## config.mk

```make
export PLATFORM = asap7
export DESIGN_NAME = mem_fill_responder
export DESIGN_NICKNAME = d
export VERILOG_FILES = /design/src/rtl/mem_fill_pkg.sv /design/src/rtl/fill_beat_counter.sv /design/src/rtl/mem_fill_responder.sv
export SDC_FILE = /design/constraint.sdc
export NUM_CORES = 1
export LEC_CHECK = 0
export BUFFER_PORTS_ARGS = -buffer_cell BUFx2_ASAP7_75t_R
export CORE_MARGIN = 0.5
export CORE_UTILIZATION = 40
export CORNER = BC
export DETAILED_ROUTE_END_ITERATION = 12
export GPL_TIMING_DRIVEN = 0
export HOLD_SLACK_MARGIN = 5.0
export PLACE_DENSITY = 0.9
export SLEW_MARGIN = 25
export SYNTH_ARGS = -nofsm -noshare
export SYNTH_HDL_FRONTEND = slang
export SYNTH_SLANG_ARGS = --single-unit
export TNS_END_PERCENT = 50
```

## constraint.sdc

```tcl
# times in ps, capacitances in fF
create_clock -name CLK -period 230 [get_ports CLK]
set_input_delay 23 -clock CLK [delete_from_list [all_inputs] [get_ports CLK]]
set_output_delay 23 -clock CLK [all_outputs]
set_load 5 [all_outputs]
```

## src/rtl/mem_fill_pkg.sv

```systemverilog
// rtl/mem_fill_pkg.sv - shared state encoding and default geometry for the line-fill responder
package mem_fill_pkg;

    localparam int DEF_WORDS_PER_LINE = 8;
    localparam int DEF_ADDR_W         = 32;
    localparam int DEF_DATA_W         = 32;

    typedef enum logic [2:0] {
        IDLE     = 3'd0,
        WB_WRITE = 3'd1,
        RD_ISSUE = 3'd2,
        RD_WAIT  = 3'd3,
        DONE     = 3'd4
    } fill_state_t;

endpackage

```

## src/rtl/fill_beat_counter.sv

```systemverilog
// rtl/fill_beat_counter.sv - word-within-line beat counter with clear, increment and last flag
module fill_beat_counter #(
    parameter int WORDS_PER_LINE = 8
) (
    input  logic                              CLK,
    input  logic                              RST,
    input  logic                              clr,
    input  logic                              inc,
    output logic [$clog2(WORDS_PER_LINE)-1:0] beat,
    output logic                              last
);

    localparam int IDX_W = $clog2(WORDS_PER_LINE);

    always_ff @(posedge CLK) begin
        if (!RST) begin
            beat <= '0;
        end else if (clr) begin
            beat <= '0;
        end else if (inc) begin
            beat <= beat + 1'b1;
        end
    end

    assign last = (beat == IDX_W'(WORDS_PER_LINE - 1));

endmodule

```

## src/rtl/mem_fill_responder.sv

```systemverilog
// rtl/mem_fill_responder.sv - cache line fill FSM, one read outstanding; FILL_WRITEBACK_EN adds victim write-back
module mem_fill_responder
    import mem_fill_pkg::*;
#(
    parameter int WORDS_PER_LINE = DEF_WORDS_PER_LINE,
    parameter int ADDR_W         = DEF_ADDR_W,
    parameter int DATA_W         = DEF_DATA_W
) (
    input  logic                              CLK,
    input  logic                              RST,
    input  logic                              req_valid,
    input  logic [ADDR_W-1:0]                 req_addr,
    output logic                              req_ready,
    input  logic                              req_wb,
    input  logic [ADDR_W-1:0]                 req_wb_addr,
    output logic [$clog2(WORDS_PER_LINE)-1:0] wb_idx,
    input  logic [DATA_W-1:0]                 wb_data,
    output logic [ADDR_W-1:0]                 mem_addr,
    output logic                              mem_rd,
    output logic                              mem_we,
    output logic [DATA_W-1:0]                 mem_wdata,
    input  logic [DATA_W-1:0]                 mem_rdata,
    input  logic                              mem_rvalid,
    output logic                              fill_valid,
    output logic [DATA_W-1:0]                 fill_data,
    output logic [$clog2(WORDS_PER_LINE)-1:0] fill_idx,
    output logic                              fill_done,
    output logic                              busy
);

    localparam int IDX_W = $clog2(WORDS_PER_LINE);
    localparam int OFF_W = IDX_W + 2;
    localparam logic [ADDR_W-1:0] LINE_MASK = ~ADDR_W'(WORDS_PER_LINE * 4 - 1);

    fill_state_t        state, state_nx;
    logic [ADDR_W-1:0]  line_base;
    logic [ADDR_W-1:0]  word_off;
    logic [IDX_W-1:0]   beat;
    logic               beat_last;
    logic               beat_clr;
    logic               beat_inc;
    logic               accept;

    assign accept   = (state == IDLE) && req_valid;
    assign word_off = {{(ADDR_W - OFF_W){1'b0}}, beat, 2'b00};

    fill_beat_counter #(
        .WORDS_PER_LINE(WORDS_PER_LINE)
    ) u_beat (
        .CLK  (CLK),
        .RST  (RST),
        .clr  (beat_clr),
        .inc  (beat_inc),
        .beat (beat),
        .last (beat_last)
    );

`ifdef FILL_WRITEBACK_EN
    logic [ADDR_W-1:0] vic_base;

    always_ff @(posedge CLK) begin
        if (!RST) begin
            vic_base <= '0;
        end else if (accept && req_wb) begin
            vic_base <= req_wb_addr & LINE_MASK;
        end
    end
`else
    logic unused_wb;
    assign unused_wb = ^{req_wb, req_wb_addr, wb_data};
`endif

    always_ff @(posedge CLK) begin
        if (!RST) begin
            state     <= IDLE;
            line_base <= '0;
        end else begin
            state <= state_nx;
            if (accept) begin
                line_base <= req_addr & LINE_MASK;
            end
        end
    end

    always_comb begin
        state_nx   = state;
        beat_clr   = 1'b0;
        beat_inc   = 1'b0;
        req_ready  = 1'b0;
        busy       = 1'b1;
        mem_rd     = 1'b0;
        mem_we     = 1'b0;
        mem_addr   = '0;
        mem_wdata  = '0;
        wb_idx     = '0;
        fill_valid = 1'b0;
        fill_data  = '0;
        fill_idx   = '0;
        fill_done  = 1'b0;
        case (state)
            IDLE: begin
                req_ready = 1'b1;
                busy      = 1'b0;
                if (req_valid) begin
                    beat_clr = 1'b1;
                    state_nx = RD_ISSUE;
`ifdef FILL_WRITEBACK_EN
                    if (req_wb) begin
                        state_nx = WB_WRITE;
                    end
`endif
                end
            end
`ifdef FILL_WRITEBACK_EN
            WB_WRITE: begin
                mem_we    = 1'b1;
                mem_addr  = vic_base + word_off;
                wb_idx    = beat;
                mem_wdata = wb_data;
                if (beat_last) begin
                    beat_clr = 1'b1;
                    state_nx = RD_ISSUE;
                end else begin
                    beat_inc = 1'b1;
                end
            end
`endif
            RD_ISSUE: begin
                mem_rd   = 1'b1;
                mem_addr = line_base + word_off;
                state_nx = RD_WAIT;
            end
            RD_WAIT: begin
                // Response is forwarded in the same cycle it arrives; nothing is buffered.
                if (mem_rvalid) begin
                    fill_valid = 1'b1;
                    fill_data  = mem_rdata;
                    fill_idx   = beat;
                    if (beat_last) begin
                        beat_clr = 1'b1;
                        state_nx = DONE;
                    end else begin
                        beat_inc = 1'b1;
                        state_nx = RD_ISSUE;
                    end
                end
            end
            DONE: begin
                fill_done = 1'b1;
                state_nx  = IDLE;
            end
            default: begin
                state_nx = IDLE;
            end
        endcase
    end

endmodule

```

==> metrics.csv <==
metric;value;unit
avgRoutedWirePerCell;1.39;um
viasPerCell;5.29;
grt_max_degree;11;
dpl-instance-area;40.8;sq um
num_vias;2664;
tns;0;ps
netlist_area;27.8;sq um
synth_area_per_cell;0.118;sq um
required;207;ps
tightestPinTransition;45.4;ps
firstDrtPassIters;4;
grt.total_usage;9.88;%
ios;241;
cts_tree;done;
synth_top_area_share;34.6;%
clockRootBuffer;BUFx2;
grt_pass1_vias;2725;
grt_pass1_wl;1140;um
switchingPower;0.197;mW
cap_violations;0;
rows;30;
cts_buffers;5;
synth_top_cell_by_area;DFFHQNx1;
cts.path.max_buffers;2;
fin_crit_sh;97.1;%
arrival;200;ps
m4WireLength;74;um
internal_power;0.377;mW
nets;576;
portBuffers;132;
gp_congestion;0.578;
synthTopCellsByArea;DFFHQNx1 (35%), BUFx2 (13%), OA211x2 (12%);
hold_violations;0;
ys_seq_area_share;34.6;%
fmaxAchievable;4.48;GHz
clk_pin_slew;22;ps
clkPwrFrac;21.3;%
status;completed;
num-fill-cells;384;
rsz0062_at_grt;false;
worstSetupStartpointType;register;
cts_sinks;33;
pwr-share-comb;34.5;%
die_h;9.34;um
leakagePower;28.0;nW
syn_inst;237;
swShare;34.3;%
slew_headroom;85.8;%
wl_m3;305;um
fp.dieW;9.34;um
irDropWorstVdd;2870;uV
end_kind;output pin;
powerDensity;13100;mW/mm^2
die-area;87.3;sq um
path_class;reg2out;
antenna_cells;0;
drc;0;
worstHoldPathType;in2reg;
p_seq_share;44.2;%
synthToLayoutAreaGrowth;57.0;%
drt-initial-drc-count;45;
clk_latency;37;ps
finalClockSkew;2.35;ps
initial_core_util;41.6;%
dpl.hpwl;547;um
period_needed;223;ps
setup_viol;0;
htree_levels;2;
drive_gt1_share;66.9;%
wl_m2;248;um
finalWirelength;701;um
synth_warnings;1;
synth_seq_cells;33;
yosys.cell_types.count;27;
fin_area;43.7;sq um
drtAntennaViolNets;0;
critPathMaxFanout;10;
core_area;66.9;sq um
drv_slew;0;
overflow;0;
## critical path, stage by stage (launching register included)
cell	delay (ps)
DFFHQNx2	51
OR4x2	41
INVx6	12
BUFx3	20
AND2x2	18
BUFx2	19
## cells in the mapped netlist (all sizes together)
cell and count:
AND2 34, AND3 5, AND4 2, AO21 2
BUF 55, DFFHQN 33, INV 8, NAND2 29
NOR2 33, OA21 1, OA211 28, OAI21 1
OR3 1, OR4 3, TIELO 1, XNOR2 1
## metrics by stage
step	cells	power, mW	hold WS, ps	utilization (%)	worst slack [ps]
2_1_floorplan	274	0.401	34.1	-	53.2
6_report	504	0.575	13.6	65.3	6.64
4_1_cts	503	0.574	12.5	65.2	3.51
3_5_place_dp	466	0.448	45.5	61.0	35.1
3_3_place_gp	466	0.447	45.4	61.0	35.3
5_1_grt	504	0.592	11.5	65.3	0.0333
## power by group through the flow
stage | combinational (mW) | clock, mW | sequential, mW
5_1_grt | 0.206 | 0.131 | 0.255
4_1_cts | 0.197 | 0.124 | 0.254
2_1_floorplan | 0.140 | 0 | 0.261
3_5_place_dp | 0.186 | 0 | 0.262
6_report | 0.198 | 0.123 | 0.254
3_3_place_gp | 0.185 | 0 | 0.262
## cells by family (layout without fill, tap and decap cells)
| group | Yosys count | count (layout) | synth area share, % |
|---|---|---|---|
| other | 1 | 38 | 0.157 |
| xor gates and xnor gates | 1 | 1 | 0.628 |
| buffers and inverters | 63 | 233 | 16.6 |
| and+or+nand+nor | 107 | 107 | 34.9 |
| DFF | 33 | 33 | 34.6 |
| AOI/OAI and AO/OA | 32 | 32 | 13.1 |
## metal layers
layer,part of all wire [%],vias up,track usage (%)
M5,10,0,5.97
M3,44,216,18.1
M2,35,1228,20.0
M4,11,126,4.84
M1,-,1094,-
M7,0,-,0
M6,0,0,0
## registers in the layout, summed over array words and instances (netlist names)
signal	flops
line_base	27
state	3
u_beat.beat	3
## worst paths after layout
check                                 from       endpoint  slack (ps)  cells past startpoint
worst min-delay path            mem_rvalid       state[0]          14                      3
worst max-delay path              state[0]   fill_data[1]           7                      5
worst max register to register    state[0]  line_base[20]          58                      6
worst min register to register    state[2]       state[1]          55                      2
## cells in the final DEF, fill, tap and decap left out, types with 2 or more instances in the layout
master	synthesis	routed
AND2x2	33	33
AND3x1	3	3
AO21x1	2	2
BUFx2	49	214
BUFx3	4	7
BUFx4f	1	2
DFFHQNx1	33	32
INVx1	6	6
NAND2x1	28	28
NOR2x1	33	33
OA211x2	28	28
OR4x1	2	2
TIELOx1	1	38
## repair_timing
action | in CTS | in global routing
hold buffers | 27 | 0
gates resized for setup | 1 | 0
endpoints found under the setup margin | 29 | 20
setup buffers | 2 | 1
hold endpoints to repair | 27 | 0
pin swaps | 1 | 0
cloned | 0 | 0
## layout make-up
cell class	instances	area [sq um]	area share, %
buffer	55	4.18	9.57
clock buffer	7	0.554	1.27
clock inverter	1	0.0729	0.167
inverter	8	0.437	1.00
multi-input combinational	140	13.6	31.0
sequential	33	9.64	22.0
tap	60	1.75	4.00
tie	38	1.66	3.80
timing repair buffer	162	11.9	27.1
Power figures use the tool's default switching activity.
